File: config.mk
export PLATFORM = asap7
export DESIGN_NAME = xnor_cmp_scheduler
export DESIGN_NICKNAME = d
export VERILOG_FILES = /design/src/rtl/xnor_cmp_scheduler.sv
export SDC_FILE = /design/constraint.sdc
export NUM_CORES = 1
export LEC_CHECK = 0
export ABC_AREA = 1
export BUFFER_PORTS_ARGS = -buffer_cell BUFx2_ASAP7_75t_R
export CAP_MARGIN = 10
export CORE_AREA = 1.5 1.5 11.8 12
export CORNER = TC
export DETAILED_ROUTE_END_ITERATION = 6
export DIE_AREA = 0 0 13.3 13.5
export PLACE_DENSITY = 0.7
export SKIP_LAST_GASP = 1
export SLEW_MARGIN = 30
export SYNTH_ARGS = -nofsm -noshare
export SYNTH_HDL_FRONTEND = slang
export SYNTH_SLANG_ARGS = --single-unit
File: constraint.sdc
# times in ps, capacitances in fF
create_clock -name clk -period 865 [get_ports clk]
set_input_delay 259.5 -clock clk [delete_from_list [all_inputs] [get_ports clk]]
set_output_delay 259.5 -clock clk [all_outputs]
set_load 1 [all_outputs]
File: src/rtl/xnor_cmp_scheduler.sv
// Round-robin scheduler that time-shares one external XNOR cell among NREQ requesters.
// Each grant runs a W-bit equality compare bit-serially, LSB first, through the cell.
module xnor_cmp_scheduler #(
    parameter int unsigned NREQ = 4,
    parameter int unsigned W    = 8
) (
    input  logic                    clk,
    input  logic                    rst_n,
    input  logic [NREQ-1:0]         req,
    input  logic [NREQ*W-1:0]       a_in,
    input  logic [NREQ*W-1:0]       b_in,
    output logic [NREQ-1:0]         gnt,
    output logic                    busy,
    output logic                    done,
    output logic                    eq,
    output logic [$clog2(NREQ)-1:0] done_id,
    output logic                    cell_a,
    output logic                    cell_b,
    input  logic                    cell_y
);

    localparam int unsigned IdW  = $clog2(NREQ);
    // One extra bit so the counter never wraps, even when W is a power of two.
    localparam int unsigned CntW = $clog2(W) + 1;

    typedef enum logic [1:0] {
        StIdle,
        StRun,
        StDone
    } state_e;

    state_e          state_q, state_d;
    logic [IdW-1:0]  ptr_q, ptr_d;
    logic [IdW-1:0]  pick_q, pick_d;
    logic [IdW-1:0]  done_id_q, done_id_d;
    logic [W-1:0]    sh_a_q, sh_a_d;
    logic [W-1:0]    sh_b_q, sh_b_d;
    logic [CntW-1:0] cnt_q, cnt_d;
    logic            acc_q, acc_d;
    logic            eq_q, eq_d;
    logic            done_q, done_d;
    logic [NREQ-1:0] gnt_q, gnt_d;

    logic            arb_found;
    logic [IdW-1:0]  arb_pick;

    // Round-robin search from ptr upward with wrap; walking downward lets the
    // lowest offset from ptr overwrite the others, so no early break is needed.
    always_comb begin
        arb_found = 1'b0;
        arb_pick  = '0;
        for (int i = int'(NREQ) - 1; i >= 0; i--) begin
            if (req[(int'(ptr_q) + i) % int'(NREQ)]) begin
                arb_found = 1'b1;
                arb_pick  = IdW'((int'(ptr_q) + i) % int'(NREQ));
            end
        end
    end

    // Next-state logic: grant/capture in IDLE, serial compare in RUN, one-cycle DONE.
    always_comb begin
        state_d   = state_q;
        ptr_d     = ptr_q;
        pick_d    = pick_q;
        done_id_d = done_id_q;
        sh_a_d    = sh_a_q;
        sh_b_d    = sh_b_q;
        cnt_d     = cnt_q;
        acc_d     = acc_q;
        eq_d      = eq_q;
        done_d    = 1'b0;
        gnt_d     = '0;

        unique case (state_q)
            StIdle: begin
                if (arb_found) begin
                    gnt_d   = {{(NREQ-1){1'b0}}, 1'b1} << arb_pick;
                    pick_d  = arb_pick;
                    sh_a_d  = a_in[arb_pick*W +: W];
                    sh_b_d  = b_in[arb_pick*W +: W];
                    cnt_d   = '0;
                    acc_d   = 1'b1;
                    ptr_d   = IdW'((int'(arb_pick) + 1) % int'(NREQ));
                    state_d = StRun;
                end
            end
            StRun: begin
                acc_d  = acc_q & cell_y;
                sh_a_d = sh_a_q >> 1;
                sh_b_d = sh_b_q >> 1;
                cnt_d  = cnt_q + CntW'(1);
                if (cnt_q == CntW'(W - 1)) begin
                    eq_d      = acc_q & cell_y;
                    done_id_d = pick_q;
                    done_d    = 1'b1;
                    state_d   = StDone;
                end
            end
            StDone: begin
                state_d = StIdle;
            end
            default: begin
                state_d = StIdle;
            end
        endcase
    end

    // State register with synchronous active-low reset.
    always_ff @(posedge clk) begin
        if (!rst_n) begin
            state_q   <= StIdle;
            ptr_q     <= '0;
            pick_q    <= '0;
            done_id_q <= '0;
            sh_a_q    <= '0;
            sh_b_q    <= '0;
            cnt_q     <= '0;
            acc_q     <= 1'b0;
            eq_q      <= 1'b0;
            done_q    <= 1'b0;
            gnt_q     <= '0;
        end else begin
            state_q   <= state_d;
            ptr_q     <= ptr_d;
            pick_q    <= pick_d;
            done_id_q <= done_id_d;
            sh_a_q    <= sh_a_d;
            sh_b_q    <= sh_b_d;
            cnt_q     <= cnt_d;
            acc_q     <= acc_d;
            eq_q      <= eq_d;
            done_q    <= done_d;
            gnt_q     <= gnt_d;
        end
    end

    // Cell inputs come straight from the shift-register LSBs.
    assign cell_a  = sh_a_q[0];
    assign cell_b  = sh_b_q[0];
    assign gnt     = gnt_q;
    assign busy    = (state_q != StIdle);
    assign done    = done_q;
    assign eq      = eq_q;
    assign done_id = done_id_q;

endmodule

---- Word level (Yosys, flattened, before mapping) ----
Cells that the tools add are included.
operators by class
  add/subtract/negate cells ............... 5
  order comparisons ....................... 4
  equal/unequal tests ..................... 4
  shift operators ......................... 3
  multiplexer cells ....................... 31
  bitwise logic cells ..................... 4
  reductions and logical operators ........ 12
operators with widths
  cell                                                         number
  variable part select 32 x 6 -> 8 bit                         2
  case mux 8 bit (2 select lines)                              2
  two-way mux 8 bit                                            2
  two-way mux 1 bit                                            13
  less-than comparator 3 x 4 -> 1 bit (second input constant)  3
  two-way mux 2 bit                                            6
  AND reduction 2 bit                                          5
  binary-select mux 1 bit (select 2 bit)                       4
  case mux 4 bit (2 select lines)                              1
  OR reduction 2 bit                                           3
  adder 2 x 1 -> 2 bit (second input constant)                 2
  adder 2 bit (second input constant)                          2
  adder 4 x 1 -> 4 bit (second input constant)                 1
  == test 4 x 3 -> 1 bit (second input constant)               1
  two-way mux 4 bit                                            1
  != test 2 bit (second input constant)                        2
  case mux 2 bit (2 select lines)                              1
  nonzero test 2 bit                                           2
  << shifter 1 x 2 -> 4 bit (first input constant)             1
  bitwise AND 1 bit (first input constant)                     3
  less-than comparator 2 x 3 -> 1 bit (second input constant)  1
  AND reduction 3 bit                                          1
  == test 2 x 1 -> 1 bit (second input constant)               1
  zero test 2 bit                                              1
  other kinds (2)                                              2
storage, ports and cells
  register bits ........................... 35
  output and inout port bits .............. 11

---- Longest topological paths before layout ----
Gate-level depths: netlist of the first run.
  word-level depth ........................ 13
  depth in mapped cells ................... 15
  gate-level depth less buffers ........... 12

---- Worst setup path before layout of the first run ----
Ideal clock, no wire load.
  path kind ............................... input to register
  start ................................... in req[2]
  end ..................................... reg sh_a_q[7]
  data arrival time ....................... 485.1 ps
  required time ........................... 843.4 ps
  setup slack ............................. 358.3 ps
  stages on the path ...................... 13
  cells stage by stage .................... INVx1 > NAND2x1 > NAND2x1 > NOR2x1 > NOR2x1 > AOI21x1 > NAND2x1 > BUFx6f > NAND2x2 > BUFx6f > AND2x2 > OAI21x1 > NAND3x1
on the way
  cells in the longest elaborated chain, start to end .. 10
  elaborated cells between the ends (all ways) .. 24
RTL lines
  what                                                   line  RTL
  start, declared                                        9     input logic [NREQ-1:0] req,
  binary-select mux 1 bit (select 2 bit)                 53    if (req[(int'(ptr_q) + i) % int'(NREQ)]) begin
  two-way mux 1 bit (implied by the code) (2 in series)  53
  two-way mux 2 bit (4 in series)                        53
  variable part select 32 x 6 -> 8 bit                   79    sh_a_d = a_in[arb_pick*W +: W];
  two-way mux 8 bit                                      76    if (arb_found) begin
  case mux 8 bit (2 select lines)                        74    unique case (state_q)
  end signal, assigned                                   115   sh_a_q <= '0;
  end signal, assigned                                   127   sh_a_q <= sh_a_d;
  end, declared                                          36    logic [W-1:0] sh_a_q, sh_a_d;
Parallel ways exist; a longest one is shown, timed or not. The select of a mux whose other input is x is not followed.
A chain may end at the register's enable or synchronous reset.

---- Final worst setup path of the first run ----
Same ends and word-level chain as after synthesis.

==> results of run 1 <==
worst max-delay path: stages:
cell     delay (ps)
BUFx2            18
NAND2x1          20
AOI21x1          18
INVx1            21
NAND2x2          13
AOI21x1          15
NAND2x1          10
BUFx3            36
NAND2x2          99
AND2x2           46
OAI21x1          12
NAND3x1          23
power groups by stage:
stage	clock network (mW)	logic (mW)	registers (mW)
after floorplan	0	0.132	0.0645
after global placement	0	0.138	0.0670
after detailed placement	0	0.139	0.0670
after CTS	0.0371	0.139	0.0648
after global routing	0.0387	0.146	0.0652
final	0.0368	0.138	0.0647
stage by stage:
step	instance area, um^2	setup slack, ps	utilization, %	power, mW	hold slack [ps]
3_5_place_dp	47.1	242	44.8	0.206	54.0
5_1_grt	48.1	284	45.7	0.250	53.2
6_report	48.1	293	45.7	0.240	52.1
4_1_cts	48.1	301	45.7	0.241	52.9
3_3_place_gp	46.8	248	44.5	0.205	53.6
2_1_floorplan	40.9	358	-	0.196	51.4
logic make-up (layout without fill, tap and decap cells):
logic type / Yosys count / after routing / share of synthesized area (%)
and+or+nand+nor: 136 / 136 / 30.7
AOI/OAI and AO/OA: 120 / 120 / 32.8
xor gates and xnor gates: 3 / 3 / 1.21
DFF: 35 / 35 / 25.0
buffers and inverters: 65 / 135 / 10.3
worst paths after layout:
check / slack, ps / start / endpoint
hold reg to reg: 52 / done_id[1]$_SDFFE_PN0P_ / done_id[1]$_SDFFE_PN0P_
hold / removal: 52 / done_id[1]$_SDFFE_PN0P_ / done_id[1]$_SDFFE_PN0P_
setup reg to reg: 384 / ptr_q[0]$_SDFFE_PN0P_ / sh_a_q[7]$_SDFFE_PN0P_
setup / recovery: 293 / req[2] / sh_a_q[7]$_SDFFE_PN0P_
layout make-up:
type	count	share of cell area [%]
Sequential cell	35	21.2
Timing Repair Buffer	85	13.2
Multi-Input combinational cell	259	55.0
Tap cell	76	4.61
Clock buffer	8	2.03
Inverter	42	3.94
sequential cells by signal (all words and copies together) (netlist names):
register and flops:
done 1, gnt 4, state_q 2, done_id 2, pick_q 2, cnt_q 4, sh_b_q 8, acc_q 1
eq 1, sh_a_q 8, ptr_q 2
synthesized netlist by cell type:
library cell and instances:
OR3x1 1, NOR2x1 14, OA21x2 8, NAND3x1 2, AND2x2 28, NAND2x2 6, AOI21x1 36, AO22x2 1
DFFHQNx1 35, BUFx2 13, NAND2x1 70, BUFx6f 5, AND3x1 12, AOI211x1 1, BUFx3 3, XNOR2x2 1
OAI21x1 50, OA22x2 1, XOR2x2 1, INVx5 1, NOR3x1 1, AO21x1 20, BUFx12f 1, NOR2x2 1
INVx1 41, BUFx5 1, OR2x2 1, OA211x2 3, XNOR2x1 1
placed cells by master, fill, tap and decap left out, types with 2 or more instances in the layout:
| cell type | synthesis | routed |
|---|---|---|
| INVx1 | 41 | 41 |
| NOR2x1 | 14 | 14 |
| NAND2x1 | 70 | 70 |
| BUFx3 | 3 | 2 |
| AND2x2 | 28 | 28 |
| DFFHQNx1 | 35 | 35 |
| AOI21x1 | 36 | 36 |
| NAND2x2 | 6 | 6 |
| AO21x1 | 20 | 20 |
| OAI21x1 | 50 | 50 |
| AND3x1 | 12 | 12 |
| BUFx2 | 13 | 86 |
| BUFx10 | 0 | 3 |
| OA21x2 | 8 | 8 |
| OA211x2 | 3 | 3 |
| BUFx6f | 5 | 2 |
| NAND3x1 | 2 | 2 |
per-layer routing:
layer  global-route usage (%)  vias up  share of wire [%]
M7                          0        -                  0
M6                          0        0                  0
M1                          -     1289                  -
M4                       2.32       74                7.4
M5                       2.90        0                9.5
M2                       12.6     1546                 37
M3                       11.3      143                 46
==> qor.csv, run 1 <==
metric,value,unit
wl_per_cell,1.70,um
skew,5.66,ps
swShare,45.0,%
tritoncts,done,
hold_path.class,flop to flop,
grt_max_degree,37,
timing.setup.tns,0,ps
drive_above_1_share,33.8,%
path_class,input port to flop,
grt_pass1_wl,1410,um
die_h,13.5,um
n_antenna_cell,0,
maxSlewHeadroom,30.7,%
ant_nets,0,
drc,0,
root_buffer,BUFx2,
cts_setup_buffers,0,
dp_hpwl,690,um
drt_iter0_drc,59,
yosysSeqAreaShare,25.0,%
syn2layout_area_growth,17.7,%
grt_use_total,5.93,%
netlist_area,40.9,um^2
synth.area.top_cells,"DFFHQNx1, NAND2x1, OAI21x1",
fin_cells,505,
cts_resized,0,
syn_area_per_cell,0.114,um^2
die_x,13.3,um
die-area,180,um^2
ios,82,
required,902,ps
clock_latency,54,ps
dr.pass1.iters,2,
h-tree-depth,2,
max_freq,1.75,GHz
fin_crit_sh,66.1,%
m2_length,320,um
setup_viol,0,
wl,857,um
grt_overflow,0,
num_vias,3052,
power_density,4990,mW/mm^2
cp-start-kind,input port,
rows,38,
report.final.slew_viol_count,0,
period_minus_slack,572,ps
hold_viol_final,0,
reg2regPathDepth,12,
hold_buffers,0,
design.core.area,105,um^2
placed_cells,497,
clk_pin_slew_worst_paths,32,ps
syn-num-nets,430,
fin_nets,499,
start_util,38.8,%
p_leak,37.6,nW
power_frac_comb,57.7,%
synth_top_area_share,25.0,%
wl_m3,391,um
status,completed,
peakVddDrop,2310,uV
switching_power,0.108,mW
cp_data_arrival_time,609,ps
endpoint_kind,flop,
power_frac_seq,27.0,%
clock-sinks,35,
synth_cells,359,
cp_max_fo,36,
clockBufferDepth,2,
final-seq-area,10.2,um^2
placement.io_buffers,81,
multiInputGateArea,26.4,um^2
synth_top_cell_by_area,DFFHQNx1,
wl_m4,63,um
vias_per_cell,6.04,
globalplace.congestion,0.512,
drv_cap,0,
ys_warn_count,1,
grt_pass1_vias,3097,
fillCellCount,559,
synth-seq-cells,35,
tightest_slew,222,ps
min_path_cells,1,
cts_made_buffers,5,
intPower,0.132,mW
yosysUniqueCellTypes,29,
grt_setup_unrepaired,no,
p_clk_share,15.3,%
No activity file was read; power rests on OpenSTA's default activity.
==> run 2: changes to the inputs <==
--- a/config.mk
+++ b/config.mk
@@ -12,7 +12,7 @@
 export CORNER = TC
 export DETAILED_ROUTE_END_ITERATION = 6
 export DIE_AREA = 0 0 13.3 13.5
-export PLACE_DENSITY = 0.7
+export PLACE_DENSITY = 0.72
 export SKIP_LAST_GASP = 1
 export SLEW_MARGIN = 30
 export SYNTH_ARGS = -nofsm -noshare
==> constraint.sdc (replaced) <==
# times in ps, capacitances in fF
create_clock -name clk -period 500 [get_ports clk]
set_input_delay 150 -clock clk [delete_from_list [all_inputs] [get_ports clk]]
set_output_delay 150 -clock clk [all_outputs]
set_load 1 [all_outputs]
==> run 2 against run 1 <==
Net effect: cell area rose by 1.1%; combinational power grew 77%; highest routed layer unchanged; first-iteration DRC count rose by 14%; power grew 77%; largest power group unchanged.
==> qor.csv, run 2 (synthesis gave the netlist of run 1 again) <==
metric,value,unit,change
most-common-layout-cells,"BUFx2, NAND2x1, OAI21x1, INVx1, AOI21x1",,
stdcell_area,48.6,um^2,+1.1%
setup_viol,0,,unchanged
power_density,8730,mW/mm^2,+75%
n_antenna_cell,0,,unchanged
hold_viol_final,0,,unchanged
maxSlewHeadroom,63.1,%,+32 points
swShare,44.7,%,-0.28 points
p_total,0.425,mW,+77%
wl,857,um,unchanged
fin_nets,504,,+1.0%
required,539,ps,-362 ps
placed_cells,502,,+1.0%
grt_use_total,5.88,%,-0.053 points
power_frac_seq,26.4,%,-0.6 points
timing.hold.ws,53.0,ps,+0.866 ps
ios,82,,unchanged
die_h,13.5,um,unchanged
cts_made_buffers,5,,unchanged
fin_cells,510,,+0.99%
p_clk_share,16.2,%,+0.9 points
ant_nets,0,,unchanged
top_regs,"sh_a_q: 8 flops, sh_b_q: 8 flops",,
drive_above_1_share,34.6,%,+0.76 points
critical_path_cell_count,9,,-3
max_freq,2.53,GHz,
path_class,flop to flop,,
dr.pass1.iters,2,,unchanged
endpoint_kind,flop,,
power_frac_comb,57.4,%,-0.3 points
grt_setup_unrepaired,no,,
status,completed,,
hold_buffers,0,,unchanged
die_x,13.3,um,unchanged
final_common_cell,BUFx2,,
cp_data_arrival_time,434,ps,-174 ps
slowest_delay,107,ps,+8 ps
die-area,180,um^2,unchanged
rows,38,,unchanged
grt_max_degree,27,,-27%
setup_ws,105,ps,-188 ps
drc,0,,unchanged
min_path_cells,1,,unchanged
clk_pin_slew_worst_paths,32,ps,about the same
timing.setup.tns,0,ps,unchanged
clock_latency,55,ps,about the same
syn2layout_area_growth,19.1,%,
grt_pass1_vias,3067,,-0.97%
crit_slowest_cell,DFFHQNx1,,
intPower,0.235,mW,+78%
cts_setup_buffers,0,,unchanged
period_minus_slack,395,ps,
place_area,47.6,um^2,+0.93%
tightest_slew,118,ps,-104 ps
h-tree-depth,2,,unchanged
switching_power,0.190,mW,+76%
clock-sinks,35,,unchanged
clockBufferDepth,2,,unchanged
path_cells,NOR2x1 > NOR2x1 > AND2x2 > AND3x1 > OR2x2 > NAND2x1 > NOR2x2 > NAND2x1 > NAND3x1,,
cts_resized,0,,unchanged
p_leak,38.3,nW,+1.9%
peakVddDrop,3090,uV,+34%
cp-start-kind,flop,,
root_buffer,BUFx2,,
report.final.slew_viol_count,0,,unchanged
cp_num_buf_inv,0,,-3
vias_per_cell,6.05,,about the same
design.core.area,105,um^2,unchanged
drv_cap,0,,unchanged
hold_path.class,flop to flop,,
utilization,46.2,%,+0.51 points
tritoncts,done,,
fin_crit_sh,79.0,%,
globalplace.congestion,0.512,,about the same
placement.io_buffers,81,,unchanged
start_util,38.8,%,unchanged
num_vias,3083,,+1.0%
grt_pass1_wl,1400,um,-0.92%
skew,6.67,ps,+1.01 ps
crit_family,simple AND/OR/NAND/NOR gates,,
dp_hpwl,698,um,+1.1%
cp_max_fo,16,,-56%
reg2regPathDepth,9,,-3
grt_overflow,0,,unchanged
dp_slack,55.7,ps,-187 ps
drt_iter0_drc,67,,+14%
wl_per_cell,1.68,um,-0.98%
## run 2: worst register-to-register path, stage delays in order (launching register included)
cell and delay [ps]:
DFFHQNx1 107, NOR2x1 40, NOR2x1 23, AND2x2 28
AND3x1 31, OR2x2 26, NAND2x1 25, NOR2x2 56
NAND2x1 24, NAND3x1 22
## run 2: power groups by stage
stage | combinational (mW) | sequential [mW] | clock (mW)
finish | 0.244 | 0.112 | 0.0689
global route | 0.257 | 0.113 | 0.0721
CTS | 0.245 | 0.112 | 0.0698
detailed placement | 0.244 | 0.116 | 0
global placement | 0.242 | 0.116 | 0
floorplan | 0.228 | 0.112 | 0
## run 2: final timing paths
| check | startpoint | slack (ps) | endpoint |
|---|---|---|---|
| max | ptr_q[0]$_SDFFE_PN0P_ | 105 | sh_b_q[7]$_SDFFE_PN0P_ |
| min | done_id[1]$_SDFFE_PN0P_ | 53 | done_id[1]$_SDFFE_PN0P_ |
| max reg2reg | ptr_q[0]$_SDFFE_PN0P_ | 105 | sh_b_q[7]$_SDFFE_PN0P_ |
| min reg2reg | done_id[1]$_SDFFE_PN0P_ | 53 | done_id[1]$_SDFFE_PN0P_ |
## run 2: area by class of cell
class | instances | area (um^2)
inverter | 42 | 1.90
sequential | 35 | 10.2
multi-input combinational | 259 | 26.4
timing repair buffer | 90 | 6.81
tap | 76 | 2.22
clock buffer | 8 | 1.08
fill | 557 | 56.6
## run 2: metal layers
metal	up-vias	wire (um)	GRT usage (%)
M3	154	406	11.4
M7	-	0	0
M1	1299	-	-
M2	1568	313	12.5
M5	0	76	2.94
M4	62	61	1.90
M6	0	0	0
==> run 3: changes to the inputs <==
==> constraint.sdc (replaced) <==
# times in ps, capacitances in fF
create_clock -name clk -period 322 [get_ports clk]
set_input_delay 96.6 -clock clk [delete_from_list [all_inputs] [get_ports clk]]
set_output_delay 96.6 -clock clk [all_outputs]
set_load 1 [all_outputs]
==> run 3 against run 2 <==
Net effect: critical endpoint is now sh_a_q[7]$_SDFFE_PN0P_; power rose by 65%; combinational power increased by 87%; the run now ends with setup timing unresolved; via count up 6.4%; count of clock-buffer cells in the layout decreased by 3; clock power rose by 6.4%.
==> qor.csv, run 3 (synthesis gave the netlist of run 1 again) <==
metric,value,unit,change
status,finished with violations,,
violations,setup timing,,
clk_pin_slew_worst_paths,41,ps,+8 ps
hold_path.class,flop to flop,,
most-common-layout-cells,"BUFx2, NAND2x1, OAI21x1, INVx1, AOI21x1",,
die_h,13.5,um,unchanged
path_class,flop to flop,,
period_minus_slack,327,ps,-67.7 ps
cts_made_buffers,5,,unchanged
crit_start,ptr_q[0]$_SDFFE_PN0P_,,
cp_max_fo,10,,-6
hold_buffers,0,,unchanged
fin_crit_sh,102,%,+23 points
slowest_delay,62,ps,-45 ps
min_to,done_id[1]$_SDFFE_PN0P_,,
final_common_cell,BUFx2,,
wl_m3,416,um,+2.5%
h-tree-depth,2,,unchanged
grt_pass1_wl,1490,um,+6.5%
dp_hpwl,745,um,+6.7%
grt_setup_unrepaired,yes,,
drv_cap,0,,unchanged
wl,921,um,+7.5%
grt_overflow,0,,unchanged
hold_viol_final,0,,unchanged
reg2regPathDepth,13,,+4
required,361,ps,-178 ps
p_total,0.700,mW,+65%
cp-start-kind,flop,,
wl_per_cell,1.72,um,+2.1%
setup_ws,-5.37,ps,-110 ps
final-seq-area,10.2,um^2,+0.14%
tightest_slew,90.0,ps,-28.1 ps
multiInputGateArea,27.1,um^2,+2.6%
start_util,38.8,%,unchanged
min_path_cells,1,,unchanged
fillCellCount,570,,+2.3%
dr.pass1.iters,2,,unchanged
clock_latency,56,ps,about the same
reg2reg_from,ptr_q[0]$_SDFFE_PN0P_,,
setup_viol,14,,+14
drt_iter0_drc,41,,-39%
die_x,13.3,um,unchanged
peakVddDrop,4180,uV,+35%
clock-sinks,35,,unchanged
num_vias,3280,,+6.4%
drc,0,,unchanged
r2r-end,sh_a_q[7]$_SDFFE_PN0P_,,
endpoint_kind,flop,,
timing.hold.ws,50.3,ps,-2.64 ps
design.core.area,105,um^2,unchanged
max_freq,3.05,GHz,+21%
cts_setup_buffers,0,,unchanged
ant_nets,0,,unchanged
power_density,13400,mW/mm^2,+53%
wl_m4,76,um,+25%
skew,5.93,ps,-0.734 ps
drive_above_1_share,41.4,%,+6.9 points
n_antenna_cell,0,,unchanged
grt_use_total,6.25,%,+0.37 points
path_cells,BUFx6f > INVx8 > NAND2x2 > NAND2x2 > NAND2x2 > NAND2x2 > AOI21x1 > NAND2x2 > NAND2x2 > BUFx4f > AND2x2 > OAI21x1 > NAND3x1,,
cp_data_arrival_time,367,ps,-68 ps
crit_top_cell,NAND2x2,,
r2r_slack,-5,ps,-110 ps
placement.io_buffers,81,,unchanged
fin_nets,531,,+5.4%
tritoncts,done,,
crit_slowest_cell,DFFHQNx1,,
vias_per_cell,6.11,,+1.0%
syn2layout_area_growth,27.9,%,
grt_pass1_vias,3257,,+6.2%
clockBufferDepth,2,,unchanged
grt_max_degree,21,,-22%
ios,82,,unchanged
root_buffer,BUFx2,,
report.final.slew_viol_count,0,,unchanged
rows,38,,unchanged
hp-start,done_id[1]$_SDFFE_PN0P_,,
globalplace.congestion,0.523,,+2.2%
m2_length,377,um,+20%
top_regs,"sh_a_q: 8 flops, sh_b_q: 8 flops",,
maxSlewHeadroom,71.9,%,+8.8 points
die-area,180,um^2,unchanged
p_leak,44.0,nW,+15%
-- run 3: worst max-delay path: cells and delay by family (launching register included) --
kind	cells	cell delay [ps]
AOI/OAI and AO/OA	2	29
buffers and inverters	3	75
DFF	1	62
and+or+nand+nor	8	141
-- run 3: per-layer routing --
metal / track usage [%] / vias up / share of wire [%]
M5: 2.28 / 0 / 5.5
M7: 0 / - / 0
M1: - / 1353 / -
M2: 14.4 / 1728 / 41
M4: 1.81 / 41 / 8.3
M6: 0 / 0 / 0
M3: 12.0 / 158 / 45
-- run 3: worst max-delay path by stage --
stage                                        end  cells past startpoint
after global placement    sh_a_q[2]$_SDFFE_PN0P_                     14
after CTS                 sh_a_q[7]$_SDFFE_PN0P_                     13
final                     sh_a_q[7]$_SDFFE_PN0P_                     13
after global routing      sh_a_q[7]$_SDFFE_PN0P_                     13
after floorplan           sh_a_q[2]$_SDFFE_PN0P_                     14
after detailed placement  sh_a_q[2]$_SDFFE_PN0P_                     14
-- run 3: repair_timing --
| action | CTS | global route |
|---|---|---|
| resized for setup | 1 | 5 |
| hold endpoints to repair | 0 | 0 |
| setup endpoints to repair | 15 | 17 |
| pin swaps | 1 | 0 |
| gates cloned | 0 | 1 |
-- run 3: per-stage QoR --
step | setup slack [ps] | cells | setup TNS, ps | util [%] | area [um^2]
finish | -5.37 | 537 | -32.7 | 49.6 | 52.2
global route | -19.1 | 537 | -241 | 49.6 | 52.2
CTS | -4.81 | 536 | -39.1 | 49.4 | 52.0
detailed placement | -33.3 | 528 | -683 | 48.8 | 51.3
global placement | -31.4 | 528 | -625 | 48.8 | 51.3
floorplan | -13.0 | 359 | -168 | - | 41.7
-- run 3: area by class of cell --
cell class	instances	area share [%]
inverters	42	3.94
flip-flops and latches	35	19.6
clock buffers	5	0.698
well taps	76	4.24
multi-input cells	259	51.9
clock inverters	3	0.558
repair buffers	117	19.1
-- run 3: power breakdown --
part | total (mW) | internal (mW) | leakage (nW) | switching [mW]
clock | 0.0733 | 0.0214 | 0.699 | 0.0519
sequential | 0.170 | 0.161 | 7.89 | 0.00934
combinational | 0.456 | 0.194 | 35.4 | 0.262
